$ cat src/rtl/jump_redirect_ctrl.sv
// PC-redirect controller: arbitrates J/JAL (ID) against JR and taken branches (EX),
// holds the pipeline while a JR waits for R31, and drives registered PC-mux, flush and stall controls.
module jump_redirect_ctrl #(
  parameter int ADDR_W   = 32,
  parameter int WAIT_MAX = 4,
  parameter int CNT_W    = 16
) (
  input  logic              clk,
  input  logic              rst,
  input  logic              id_valid,
  input  logic [5:0]        id_opcode,
  input  logic [25:0]       id_imm26,
  input  logic              ex_jr,
  input  logic [ADDR_W-1:0] ex_r31,
  input  logic              r31_pending,
  input  logic              ex_br_taken,
  input  logic [ADDR_W-1:0] ex_br_target,
  output logic [1:0]        pc_sel,
  output logic [ADDR_W-1:0] target,
  output logic              flush_if,
  output logic              flush_id,
  output logic              stall,
  output logic              wait_err,
  output logic [CNT_W-1:0]  redirect_cnt
);

  localparam int WCNT_W = $clog2(WAIT_MAX + 1);

  localparam logic [1:0] SEL_SEQ  = 2'd0;
  localparam logic [1:0] SEL_JIMM = 2'd1;
  localparam logic [1:0] SEL_JR   = 2'd2;
  localparam logic [1:0] SEL_BR   = 2'd3;

  typedef enum logic [1:0] {
    IDLE    = 2'd0,
    JR_WAIT = 2'd1,
    SHADOW  = 2'd2
  } state_t;

  state_t              state, state_nxt;
  logic [WCNT_W-1:0]   wcnt, wcnt_nxt;
  logic [1:0]          sel_nxt;
  logic [ADDR_W-1:0]   target_nxt;
  logic                flush_if_nxt, flush_id_nxt, stall_nxt, err_nxt;
  logic [CNT_W-1:0]    cnt_nxt;
  logic                id_jump;

  assign id_jump = id_valid && (id_opcode == 6'b000010 || id_opcode == 6'b000011);

  always_comb begin
    state_nxt    = state;
    wcnt_nxt     = wcnt;
    sel_nxt      = SEL_SEQ;
    target_nxt   = '0;
    flush_if_nxt = 1'b0;
    flush_id_nxt = 1'b0;
    stall_nxt    = 1'b0;
    err_nxt      = wait_err;

    unique case (state)
      IDLE: begin
        // EX requests outrank ID: an older instruction's redirect squashes the ID jump anyway
        if (ex_jr) begin
          if (r31_pending) begin
            state_nxt = JR_WAIT;
            stall_nxt = 1'b1;
            wcnt_nxt  = WCNT_W'(1);
          end else begin
            sel_nxt      = SEL_JR;
            target_nxt   = ex_r31;
            flush_if_nxt = 1'b1;
            flush_id_nxt = 1'b1;
            state_nxt    = SHADOW;
          end
        end else if (ex_br_taken) begin
          sel_nxt      = SEL_BR;
          target_nxt   = ex_br_target;
          flush_if_nxt = 1'b1;
          flush_id_nxt = 1'b1;
          state_nxt    = SHADOW;
        end else if (id_jump) begin
          sel_nxt      = SEL_JIMM;
          target_nxt   = ADDR_W'(id_imm26);
          flush_if_nxt = 1'b1;
        end
      end

      JR_WAIT: begin
        if (!r31_pending || wcnt >= WCNT_W'(WAIT_MAX)) begin
          // On timeout the redirect still goes out with whatever R31 is visible now
          if (r31_pending) err_nxt = 1'b1;
          sel_nxt      = SEL_JR;
          target_nxt   = ex_r31;
          flush_if_nxt = 1'b1;
          flush_id_nxt = 1'b1;
          wcnt_nxt     = '0;
          state_nxt    = SHADOW;
        end else begin
          stall_nxt = 1'b1;
          wcnt_nxt  = wcnt + WCNT_W'(1);
        end
      end

      SHADOW: begin
        state_nxt = IDLE;
      end

      default: begin
        state_nxt = IDLE;
        wcnt_nxt  = '0;
      end
    endcase
  end

  always_comb begin
    cnt_nxt = redirect_cnt;
    if (sel_nxt != SEL_SEQ && redirect_cnt != {CNT_W{1'b1}})
      cnt_nxt = redirect_cnt + CNT_W'(1);
  end

  always_ff @(posedge clk or posedge rst) begin
    if (rst) begin
      state        <= IDLE;
      wcnt         <= '0;
      pc_sel       <= SEL_SEQ;
      target       <= '0;
      flush_if     <= 1'b0;
      flush_id     <= 1'b0;
      stall        <= 1'b0;
      wait_err     <= 1'b0;
      redirect_cnt <= '0;
    end else begin
      state        <= state_nxt;
      wcnt         <= wcnt_nxt;
      pc_sel       <= sel_nxt;
      target       <= target_nxt;
      flush_if     <= flush_if_nxt;
      flush_id     <= flush_id_nxt;
      stall        <= stall_nxt;
      wait_err     <= err_nxt;
      redirect_cnt <= cnt_nxt;
    end
  end

endmodule

$ cat config.mk
export PLATFORM = ihp-sg13g2
export DESIGN_NAME = jump_redirect_ctrl
export DESIGN_NICKNAME = d
export VERILOG_FILES = /design/src/rtl/jump_redirect_ctrl.sv
export SDC_FILE = /design/constraint.sdc
export NUM_CORES = 1
export LEC_CHECK = 0
export ABC_AREA = 0
export BUFFER_PORTS_ARGS = -buffer_cell sg13g2_buf_2
export CAP_MARGIN = 20
export CORE_MARGIN = 20
export CORE_UTILIZATION = 40
export CTS_CLUSTER_SIZE = 8
export DETAILED_ROUTE_END_ITERATION = 8
export PLACE_DENSITY_LB_ADDON = 0.08
export SLEW_MARGIN = 30
export SYNTH_ARGS = -nofsm -noshare
export SYNTH_HDL_FRONTEND = slang
export SYNTH_SLANG_ARGS = --single-unit
$ cat constraint.sdc
create_clock -name clk -period 1.6 [get_ports clk]
set_input_delay 0.32 -clock clk [delete_from_list [all_inputs] [get_ports clk]]
set_output_delay 0.32 -clock clk [all_outputs]
set_load 0.01 [all_outputs]
# Word level (Yosys, flattened, before mapping)
# Index checks and enable logic that the tools add are counted.
dict set report op_classes {
  bitwise_logic 1
  magnitude_cmp 1
  n_eq_ne 9
  add_sub_neg 2
  mux 34
  reduce_logical 10
}
# operator count
set op_table {}
lappend op_table {{$mux 32} 4}
lappend op_table {{$pmux 32 s2} 1}
lappend op_table {{$mux 26} 1}
lappend op_table {{$add 16x1->16 const B} 1}
lappend op_table {{$mux 2} 8}
lappend op_table {{$ne 16x16->1 const B} 1}
lappend op_table {{$eq 6x2->1 const B} 2}
lappend op_table {{$mux 1} 11}
lappend op_table {{$mux 3} 3}
lappend op_table {{$pmux 3 s3} 1}
lappend op_table {{$pmux 2 s2} 2}
lappend op_table {{$ne 2x2->1 const B} 3}
lappend op_table {{$pmux 1 s2} 3}
lappend op_table {{$reduce_and 3->1} 2}
lappend op_table {{$add 3x1->3 const B} 1}
lappend op_table {{$ge 3x3->1 const B} 1}
lappend op_table {{$ne 3x3->1 const B} 1}
lappend op_table {{$eq 2x1->1 const B} 1}
lappend op_table {{$eq 2x2->1 const B} 1}
lappend op_table {{$logic_and 1x1->1} 2}
lappend op_table {{$logic_not 2->1} 1}
lappend op_table {{$logic_or 1x1->1} 2}
lappend op_table {{$reduce_and 2->1} 1}
lappend op_table {{$reduce_bool 2->1} 1}
lappend op_table {{other kinds (2)} 2}
dict set report word_totals {
  register_bits 59
  wordCells 66
  in_bits 102
  output_inout_bits 54
}

# Longest topological paths before layout
# Gate-level depths: netlist (run 1).
dict set report logic_depth {
  ltp_word 9
  ltp_mapped 7
  mapped_depth_nobuf 6
}

# Worst setup path before layout (run 1)
# OpenSTA, ideal clock, no wires.
dict set report synth_timing {
  path_type {input-to-reg}
  startpoint {input id_valid}
  endpoint {register redirect_cnt[9]}
  slack_ns 0.312
  setup_ns 0.124
  arrival_time_ns 1.165
  path_buffers 1
  cell_stages 7
  path_cell_list {nor2b_2 > nand4_1 > a21o_1 > a21oi_2 > buf_8 > nand4_1 > xnor2_1}
}
dict set report synth_between {
  elab_chain_cells 7
}
# item line
set synth_rtl {}
lappend synth_rtl {{start, declared} 10} ;# input logic id_valid,
lappend synth_rtl {{$logic_and 1x1->1} 48} ;# assign id_jump = id_valid && (id_opcode == 6'b000010 || id_opcode == 6'b000011);
lappend synth_rtl {{$mux 1} 81} ;# end else if (id_jump) begin
lappend synth_rtl {{$mux 2} 75} ;# end else if (ex_br_taken) begin
lappend synth_rtl {{$mux 2} 63} ;# if (ex_jr) begin
lappend synth_rtl {{$pmux 2 s2} 60} ;# unique case (state)
lappend synth_rtl {{$reduce_bool 2->1} 117} ;# if (sel_nxt != SEL_SEQ && redirect_cnt != {CNT_W{1'b1}})
lappend synth_rtl {{$logic_and 1x1->1} 117}
lappend synth_rtl {{end signal, assigned} 141} ;# redirect_cnt <= cnt_nxt;
lappend synth_rtl {{end, declared} 24} ;# output logic [CNT_W-1:0] redirect_cnt
# Every way passes these cells.
# A chain may end at the register's enable or synchronous reset.

# Worst setup path in the final report (run 1)
dict set report layout_timing {
  startpoint {register state[0]}
  endpoint {register redirect_cnt[11]}
}
dict set report layout_between {
  elab_chain_cells 4
  elab_cells_between_ends 5
  cone_classes {eq/ne: 1; mux: 1; reduce/logical: 3}
}
# item line
set layout_rtl {}
lappend layout_rtl {{start, declared} 40} ;# state_t state, state_nxt;
lappend layout_rtl {{start signal, assigned} 133} ;# state <= state_nxt;
lappend layout_rtl {{$eq 2x1->1 / $logic_not 2->1 (equally long branches)} 60}
lappend layout_rtl {{$pmux 2 s2 *} 60}
lappend layout_rtl {{$reduce_bool 2->1 *} 117}
lappend layout_rtl {{$logic_and 1x1->1 *} 117}
# Every way passes the cells marked *; elsewhere a longest branch is shown, timed or not.

==> out/metrics.csv, run 1 <==
stage;metric;value;unit
min_path;min_from;ex_br_target[8];
die;num_rows;27;
yosys;avgSynthCellArea;18.7;µm²
critical_path;rrSetupSlack;0.30;ns
pwr;peakVddDrop;5.42;mV
clock_network;root_buffer;buf_4;
global_route;grt_pass1_wl;17200;µm
outcome;violations;max-fanout violations;
placed_design;io_buffers;154;
routing;via_count;2287;
die;io-pin-count;156;
die;dieArea;0.0217;mm²
critical_path;end_kind;flip-flop;
routing;final_antenna_net_count;0;
timing;setup_viol;0;
yosys;syn_inst;246;
clock_network;htree_levels;4;
layout;fillCellCount;597;
pwr;p_leak;315;nW
timing;drv_slew;0;
global_route;grt-ovfl-total;0;
global_route;grt_pass1_vias;2463;
critical_path;crit_required;1.80;ns
timing;fin_tns_setup;0;ns
critical_path;reg2reg_from;state[0]$_DFFE_PP0P_;
placed_design;gp_congestion;0.605;
die;chipWidth;147;µm
yosys;seq_area_frac_synth;61.7;%
clock_network;cts_buffers;17;
critical_path;critPathMaxFanout;8;
die;nWellTaps;0;
outcome;status;finished, violations left;
timing;drv_fanout;1;
die;coreArea;0.0109;mm²
global_route;track_usage;7.46;%
layout;drive_gt1_share;42.1;%
clock_network;cts_tree;built;
clock_network;clock_sinks;58;
clock_network;cts_resized;0;
die;start_util;42.2;%
clock_network;path_clk_slew;0.03;ns
critical_path;arrival;1.50;ns
timing;skew;0.00416;ns
placed_design;placed_cells;419;
layout;fin_cells;442;
min_path;min_to;target[8]$_DFF_PP0_;
critical_path;crit_path_start_kind;flip-flop;
yosys;synthesis.area;0.00461;mm²
yosys;yosys_most_used_dff;dfrbpq_1;
clock_network;holdBufCountCts;0;
min_path;hold_path.class;in2reg;
yosys;yosysMostFrequentCell;nand2_1;
routing;wirelength;11700;µm
job;drv_cap;0;
routing;metal2_length;6340;µm
yosys;synth_seq_cells;58;
layout;finish.instance_area;0.00657;mm²
routing;drc;0;
yosys;synth.distinct_cells;28;
routing;wl_metal3;5380;µm
global_route;antenna_found_initial;0;
layout;area_growth;42.6;%
critical_path;reg2reg_to;redirect_cnt[11]$_DFFE_PP0P_;
clock_network;clk_path_buf_depth;2;
routing;detail_route.vias_per_cell;5.17;
min_path;worstHoldPathCells;3;
routing;wl_per_cell;26.5;µm
routing;dr.first_iter.drc_count;92;
placed_design;place_area;0.00615;mm²
global_route;grt_max_degree;17;
pwr;p_total;4.06;mW
clock_network;postCtsSetupBuffers;0;
pwr;powerDensity;618;mW/mm²
timing;worst_pin_slew;0.348;ns
critical_path;reg2regPathDepth;7;
critical_path;critPathKind;reg2reg;
yosys;synth_top_area_share;61.7;%
layout;layout.nets;540;
timing;layout_min_cycle_time;1.30;ns
routing;wl_metal4;11;µm
yosys;syn_nets;348;
routing;dr.pass1.iters;4;
timing;final-hold-violation-count;0;
timing;relSlewSlack;86.1;%
yosys;synth_area_leaders;dfrbpq_1 62%, nand2_1 9.8%, a22oi_1 7.5%;
placed_design;dp.final_hpwl;9580;µm
layout;diodes;0;
yosys;ys.warnings.count;1;
yosys;netlist_top_cells_count;62 x nand2_1, 58 x dfrbpq_1, 32 x a22oi_1;
clock_network;clock_latency;0.33;ns
timing;fmax;772;MHz
timing;fin_crit_sh;81.0;%
timing;rsz0062_at_grt;no;
yosys;synth_area_leader_cell;dfrbpq_1;
die;die_h;147;µm
==> power by group <==
group	switching [mW]	internal, mW
logic	0.272	0.285
registers	0.0867	2.25
clock network	0.401	0.762
==> metal layers <==
layer	vias to the layer above	GRT usage, %	part of all wire [%]
Metal5	-	0	0
Metal4	0	0	0.094
Metal3	8	12.1	46
Metal2	996	18.5	54
Metal1	1283	-	-
==> flip-flops by register name, indices dropped and copies added (netlist names) <==
signal,flops
target,32
redirect_cnt,16
wcnt,3
state,2
flush_id,1
flush_if,1
pc_sel,1
stall,1
wait_err,1
==> cell families (layout without fill, tap and decap cells) <==
logic type,count (synthesis),after routing,synth area share [%]
AND/OR/NAND/NOR,105,105,19.6
flip-flops,58,58,61.7
AO/OA/AOI/OAI,44,44,10.1
buffers and inverters,24,220,3.78
XOR/XNOR,13,13,4.10
multiplexers,2,2,0.788
==> layout by cell type, fill, tap and decap left out, types with 2 or more instances in the layout <==
cell type	Yosys	routed
buf_2	0	161
nand2_1	62	62
dfrbpq_1	58	58
a22oi_1	32	32
buf_1	9	21
inv_1	13	19
buf_8	1	16
xnor2_1	12	12
nand4_1	7	7
a21oi_1	6	6
nand3_1	6	6
nor2b_1	5	5
nand2b_1	5	5
and2_1	4	4
o21ai_1	4	4
nor2_1	3	3
and3_1	3	3
and4_1	3	3
buf_4	1	3
or2_1	2	2
mux2_1	2	2
==> through the flow <==
stage	setup WS [ns]	hold WS [ns]	util (%)
final	0.304	0.150	60.2
after CTS	0.285	0.134	60.2
after detailed placement	0.109	0.277	56.3
after global placement	0.117	0.272	56.3
after global routing	0.192	0.118	60.2
after floorplan	0.0551	0.282	-
==> worst max path at each step <==
stage | start | end | slack (ns) | cells past startpoint
after floorplan | rst | flush_id$_DFF_PP0_ | 0.06 | 1
after global placement | id_valid | redirect_cnt[11]$_DFFE_PP0P_ | 0.12 | 8
after CTS | state[0]$_DFFE_PP0P_ | redirect_cnt[11]$_DFFE_PP0P_ | 0.28 | 7
final | state[0]$_DFFE_PP0P_ | redirect_cnt[11]$_DFFE_PP0P_ | 0.30 | 7
after global routing | state[0]$_DFFE_PP0P_ | redirect_cnt[11]$_DFFE_PP0P_ | 0.19 | 7
after detailed placement | id_valid | redirect_cnt[11]$_DFFE_PP0P_ | 0.11 | 8
==> critical path, stage by stage, from the launching register on <==
cell      delay [ns]
dfrbpq_1        0.24
nor2_1          0.11
nand2b_1        0.12
a21o_1          0.16
a21oi_2         0.12
buf_2           0.15
nand4_1         0.15
xnor2_1         0.13
==> layout make-up <==
type	count	area, µm²	share of cell area, %
Sequential cell	58	2840	43.2
Timing Repair Buffer	184	1640	25.0
Multi-Input combinational cell	164	1590	24.2
Clock buffer	17	392	5.96
Inverter	13	70.8	1.08
Clock inverter	6	32.7	0.497
Note: power is estimated with default switching activity, not from simulation.
==> run 2: changes to the inputs <==
--- a/config.mk
+++ b/config.mk
@@ -5,7 +5,7 @@
 export SDC_FILE = /design/constraint.sdc
 export NUM_CORES = 1
 export LEC_CHECK = 0
-export ABC_AREA = 0
+export ABC_AREA = 1
 export BUFFER_PORTS_ARGS = -buffer_cell sg13g2_buf_2
 export CAP_MARGIN = 20
 export CORE_MARGIN = 20
==> constraint.sdc (replaced) <==
create_clock -name clk -period 1.1 [get_ports clk]
set_input_delay 0.22 -clock clk [delete_from_list [all_inputs] [get_ports clk]]
set_output_delay 0.22 -clock clk [all_outputs]
set_load 0.01 [all_outputs]
==> out/metrics.csv, run 2 <==
stage;metric;value;unit
outcome;violations;max-fanout violations, negative setup slack;
timing;relSlewSlack;90.8;%
critical_path;arrival;1.59;ns
pwr;peakVddDrop;10.7;mV
yosys;yosys_most_used_dff;dfrbpq_1;
routing;drc;0;
placed_design;io_buffers;154;
yosys;synth_area_leader_cell;dfrbpq_1;
timing;fin_ws;-0.286;ns
clock_network;cts_buffers;17;
critical_path;crit_path_start_kind;flip-flop;
routing;final_antenna_net_count;0;
clock_network;clock_latency;0.33;ns
timing;worst_pin_slew;0.230;ns
layout;drive_gt1_share;43.2;%
die;io-pin-count;156;
die;coreArea;0.0110;mm²
layout;diodes;0;
layout;final_common_cell;buf_2;
pwr;p_leak;284;nW
yosys;ys.warnings.count;1;
routing;via_count;2595;
die;dieArea;0.0221;mm²
global_route;track_usage;8.17;%
timing;fmax;721;MHz
global_route;grt-ovfl-total;0;
layout;largest_reg_flops;32;
global_route;grt_pass1_wl;19100;µm
clock_network;holdBufCountCts;0;
global_route;antenna_found_initial;0;
timing;skew;0.00938;ns
layout;mostFrequentLayoutCells;165 x buf_2, 61 x buf_1, 54 x o21ai_1, 53 x dfrbpq_1, 52 x inv_1;
yosys;seq_area_frac_synth;60.4;%
global_route;grt_pass1_vias;2846;
yosys;syn_nets;376;
routing;wirelength;12900;µm
yosys;syn_inst;274;
clock_network;path_clk_slew;0.03;ns
routing;wl_per_cell;24.3;µm
critical_path;end_kind;flip-flop;
yosys;synthesis.area;0.00471;mm²
layout;reg_top3;target x32, redirect_cnt x16, wcnt x3;
placed_design;gp_congestion;0.628;
clock_network;root_buffer;buf_4;
layout;area_growth;57.3;%
critical_path;reg2reg_from;redirect_cnt[1]$_DFFE_PP0P_;
die;die_h;148;µm
timing;setup_viol;16;
timing;drv_fanout;1;
critical_path;startpoint;redirect_cnt[1]$_DFFE_PP0P_;
timing;fin_tns_setup;-4.20;ns
yosys;yosysMostFrequentCell;dfrbpq_1;
layout;largest_register;target;
yosys;avgSynthCellArea;17.2;µm²
pwr;powerDensity;937;mW/mm²
yosys;synth.distinct_cells;21;
yosys;netlist_top_cells_count;58 x dfrbpq_1, 54 x o21ai_1, 49 x inv_1;
routing;dr.first_iter.drc_count;136;
clock_network;htree_levels;4;
routing;detail_route.vias_per_cell;4.91;
layout;layout.nets;617;
routing;dr.pass1.iters;4;
timing;hold_slack;0.0566;ns
timing;fin_crit_sh;126;%
critical_path;crit_required;1.30;ns
clock_network;clk_path_buf_depth;2;
die;start_util;42.7;%
die;num_rows;27;
placed_design;dp_slack;-0.273;ns
min_path;hold_path.class;in2reg;
critical_path;critPathMaxFanout;8;
critical_path;critPathKind;reg2reg;
job;drv_cap;0;
timing;rsz0062_at_grt;yes;
clock_network;cts_tree;built;
global_route;grt_max_degree;17;
yosys;synth_seq_cells;58;
timing;final-hold-violation-count;0;
min_path;min_from;ex_r31[28];
timing;layout_min_cycle_time;1.39;ns
layout;fillCellCount;553;
yosys;synth_top_area_share;60.4;%
yosys;synth_area_leaders;dfrbpq_1 60%, o21ai_1 10%, a22oi_1 6.2%;
clock_network;clock_sinks;58;
timing;drv_slew;0;
die;nWellTaps;0;
placed_design;dp.final_hpwl;10400;µm
outcome;status;finished, violations left;
die;chipWidth;148;µm
## run 2: cell count changes in the layout (fill, tap and decap cells not counted), moves of 5 or more
cell | before | now
nand4_1 | 7 | 1
nand2_1 | 62 | 16
dfrbpq_1 | 58 | 53
buf_8 | 16 | 29
dfrbpq_2 | 0 | 5
a22oi_1 | 32 | 27
o21ai_1 | 4 | 54
nand2_2 | 0 | 13
inv_1 | 19 | 52
buf_1 | 21 | 61
## run 2: critical path: stages, from the launching register on
cell,delay (ns)
dfrbpq_2,0.19
nand2_2,0.06
nor3_2,0.09
nand4_1,0.12
buf_2,0.12
nor3_2,0.08
nand3_1,0.12
nor3_2,0.12
nand2b_2,0.07
nand2_2,0.09
buf_8,0.11
nand2_2,0.04
o21ai_1,0.04
## run 2: path summary, 6_finish.rpt
path                                                endpoint  slack, ns  cells past startpoint
worst max-delay path            redirect_cnt[10]$_DFFE_PP0P_      -0.29                     12
worst min-delay path                    target[28]$_DFF_PP0_       0.06                      3
worst max register to register  redirect_cnt[10]$_DFFE_PP0P_      -0.29                     12
worst min register to register          wait_err$_DFFE_PP0P_       0.28                      2
max in group asynchronous               target[17]$_DFF_PP0_       0.62                      4
min in group asynchronous               target[26]$_DFF_PP0_       0.15                      2
## run 2: power by group
part / internal, mW / switching (mW)
clock network: 1.20 / 0.627
registers: 3.42 / 0.0904
logic: 0.805 / 0.797
total: 5.42 / 1.51
## run 2: per-stage QoR
stage               utilization, %  power [mW]  cells  area [µm²]
floorplan                        -        4.16    274        4720
global placement              60.5        4.93    480        6670
detailed placement            60.6        4.97    481        6680
CTS                           66.8        6.98    526        7360
global route                  67.2        7.25    528        7410
finish                        67.2        6.94    528        7410
## run 2: area by class of cell
type / instances / area, µm² / area share, %
flip-flops and latches: 58 / 2850 / 38.5
multi-input cells: 155 / 1530 / 20.7
inverters: 50 / 279 / 3.77
clock inverters: 6 / 32.7 / 0.441
clock buffers: 26 / 457 / 6.17
repair buffers: 233 / 2260 / 30.4
## run 2: cell families after synthesis
group / synth area share [%]
compound gates: 17.4
simple gates: 10.9
flops: 60.4
xor+xnor: 3.08
buf+inv: 8.21
## run 2: metal layers
layer   vias to the layer above  track usage (%)  routed length, µm
Metal5                        -                0                  0
Metal4                        0                0                169
Metal3                       27             13.5               5970
Metal2                     1115             20.0               6710
Metal1                     1453                -                  -
## run 2: timing repair
action	CTS	global route
endpoints found under the hold margin	0	0
pin swaps	3	5
setup buffers	13	3
gates resized for setup	23	8
endpoints found under the setup margin	39	48
==> run 3: changes to the inputs <==
==> constraint.sdc (replaced) <==
create_clock -name clk -period 1.1 [get_ports clk]
set_input_delay 0.055 -clock clk [delete_from_list [all_inputs] [get_ports clk]]
set_output_delay 0.055 -clock clk [all_outputs]
set_load 0.01 [all_outputs]
==> out/metrics.csv, run 3 (synthesis results as in run 2) <==
stage;metric;value;unit
timing;fin_ws;-0.258;ns
routing;dr.pass1.iters;4;
timing;rsz0062_at_grt;yes;
die;dieArea;0.0221;mm²
layout;diodes;0;
die;start_util;42.7;%
layout;largest_register;target;
critical_path;arrival;1.55;ns
layout;reg_top3;target x32, redirect_cnt x16, wcnt x3;
global_route;grt-ovfl-total;0;
routing;detail_route.vias_per_cell;5.53;
layout;final_common_cell;buf_2;
global_route;grt-busiest-layer;Metal2;
placed_design;dp.final_hpwl;10400;µm
clock_network;root_buffer;buf_4;
pwr;p_leak;234;nW
global_route;antenna_found_initial;0;
placed_design;io_buffers;154;
min_path;min_to;flush_if$_DFF_PP0_;
clock_network;path_clk_slew;0.03;ns
placed_design;placed_cells;478;
timing;final-hold-violation-count;0;
clock_network;clk_path_buf_depth;2;
routing;drc;0;
global_route;grt.metal4_usage;1.75;%
routing;final_antenna_net_count;0;
die;num_rows;27;
min_path;worstHoldPathCells;7;
die;coreArea;0.0110;mm²
clock_network;htree_levels;4;
pwr;clock_power_share;24.2;%
timing;drv_slew;0;
critical_path;critPathMaxFanout;8;
timing;skew;0.00548;ns
layout;area_growth;90.9;%
pwr;peakVddDrop;8.51;mV
layout;fillCellCount;392;
routing;dr.first_iter.drc_count;327;
layout;drive_gt1_share;37.2;%
critical_path;crit_required;1.30;ns
pwr;pwr-share-comb;26.6;%
layout;finish.instance_area;0.00899;mm²
timing;drv_fanout;1;
min_path;hold_path.class;in2reg;
die;io-pin-count;156;
critical_path;crit_path_start_kind;flip-flop;
clock_network;cts_tree;built;
clock_network;clock_sinks;58;
layout;layout.nets;716;
timing;relSlewSlack;90.1;%
critical_path;end_kind;flip-flop;
timing;fmax;737;MHz
pwr;powerDensity;793;mW/mm²
routing;via_count;3416;
pwr;p_total;7.13;mW
min_path;min_from;id_opcode[3];
timing;layout_min_cycle_time;1.36;ns
pwr;p_seq_share;49.3;%
layout;fin_cells;618;
critical_path;reg2reg_to;redirect_cnt[9]$_DFFE_PP0P_;
pwr;internal_power;5.50;mW
die;nWellTaps;0;
layout;seq_area;0.00285;mm²
global_route;track_usage;11.5;%
layout;multi_input_area;0.00154;mm²
critical_path;critPathKind;reg2reg;
pwr;p_switching;1.63;mW
routing;wirelength;18500;µm
timing;worst_pin_slew;0.248;ns
global_route;metal2_usage;29.0;%
timing;hold_slack;0.210;ns
routing;wl_per_cell;29.9;µm
outcome;violations;max-fanout violations, negative setup slack;
pwr;netSwitchingFraction;22.8;%
layout;largest_reg_flops;32;
placed_design;place_area;0.00661;mm²
global_route;grt_pass1_wl;26700;µm
die;chipWidth;148;µm
critical_path;startpoint;redirect_cnt[1]$_DFFE_PP0P_;
critical_path;rrSetupSlack;-0.26;ns
timing;setup_viol;31;
timing;fin_crit_sh;123;%
placed_design;gp_congestion;0.627;
layout;mostFrequentLayoutCells;163 x buf_2, 95 x dlygate4sd3_1, 55 x dfrbpq_1, 54 x o21ai_1, 54 x buf_1;
outcome;status;finished, violations left;
global_route;grt_max_degree;17;
global_route;grt_use_metal3;16.8;%
clock_network;clock_latency;0.33;ns
die;die_h;148;µm
job;drv_cap;0;
critical_path;reg2regPathDepth;11;
critical_path;reg2reg_from;redirect_cnt[1]$_DFFE_PP0P_;
global_route;grt_pass1_vias;3534;
clock_network;cts_buffers;17;
run 3: per-layer routing:
metal / share of wire [%] / routed length [µm] / vias to the layer above
Metal5: 0.21 / 38 / -
Metal4: 9.0 / 1670 / 10
Metal3: 41 / 7660 / 220
Metal2: 49 / 9120 / 1545
Metal1: - / - / 1641
run 3: power by group through the flow:
stage	logic, mW	registers, mW	clock network (mW)
final	1.89	3.51	1.72
after global routing	2.04	3.54	1.85
after CTS	1.74	3.50	1.73
after detailed placement	1.38	3.53	0
after global placement	1.35	3.52	0
after floorplan	0.535	3.62	0
run 3: area by class of cell:
cell class / instances / share of cell area [%]
multi-input cells: 155 / 17.1
inverters: 50 / 3.13
clock buffers: 17 / 4.36
repair buffers: 332 / 43.4
clock inverters: 6 / 0.363
flip-flops and latches: 58 / 31.7
run 3: worst max-delay path by stage:
stage,endpoint,slack [ns],cells past startpoint
floorplan,redirect_cnt[9]$_DFFE_PP0P_,-0.44,11
global placement,redirect_cnt[4]$_DFFE_PP0P_,-0.21,11
detailed placement,redirect_cnt[4]$_DFFE_PP0P_,-0.28,11
CTS,redirect_cnt[10]$_DFFE_PP0P_,-0.26,11
global route,redirect_cnt[9]$_DFFE_PP0P_,-0.38,11
finish,redirect_cnt[9]$_DFFE_PP0P_,-0.26,11
run 3: stage by stage:
stage,setup WS [ns],TNS [ns],util [%]
6_report,-0.258,-4.33,81.5
3_5_place_dp,-0.278,-4.34,59.9
3_3_place_gp,-0.206,-2.91,59.9
2_1_floorplan,-0.438,-6.69,-
4_1_cts,-0.264,-3.94,80.1
5_1_grt,-0.375,-7.93,81.5
run 3: what timing repair did:
action / 4_1_cts / 5_1_grt
pin swaps: 3 / 10
resized for setup: 20 / 24
endpoints found under the setup margin: 38 / 45
hold buffers: 95 / 0
setup buffers: 17 / 6
gates cloned: 0 / 0
hold endpoints to repair: 41 / 0
run 3: critical path, stage by stage (launching register included):
cell      delay [ns]
dfrbpq_2        0.19
nand2_2         0.06
nor3_2          0.09
nand4_1         0.17
nor3_2          0.11
nand3_1         0.13
nor3_2          0.11
nand2b_2        0.07
nand2_2         0.09
buf_8           0.11
nand2_2         0.04
o21ai_1         0.04
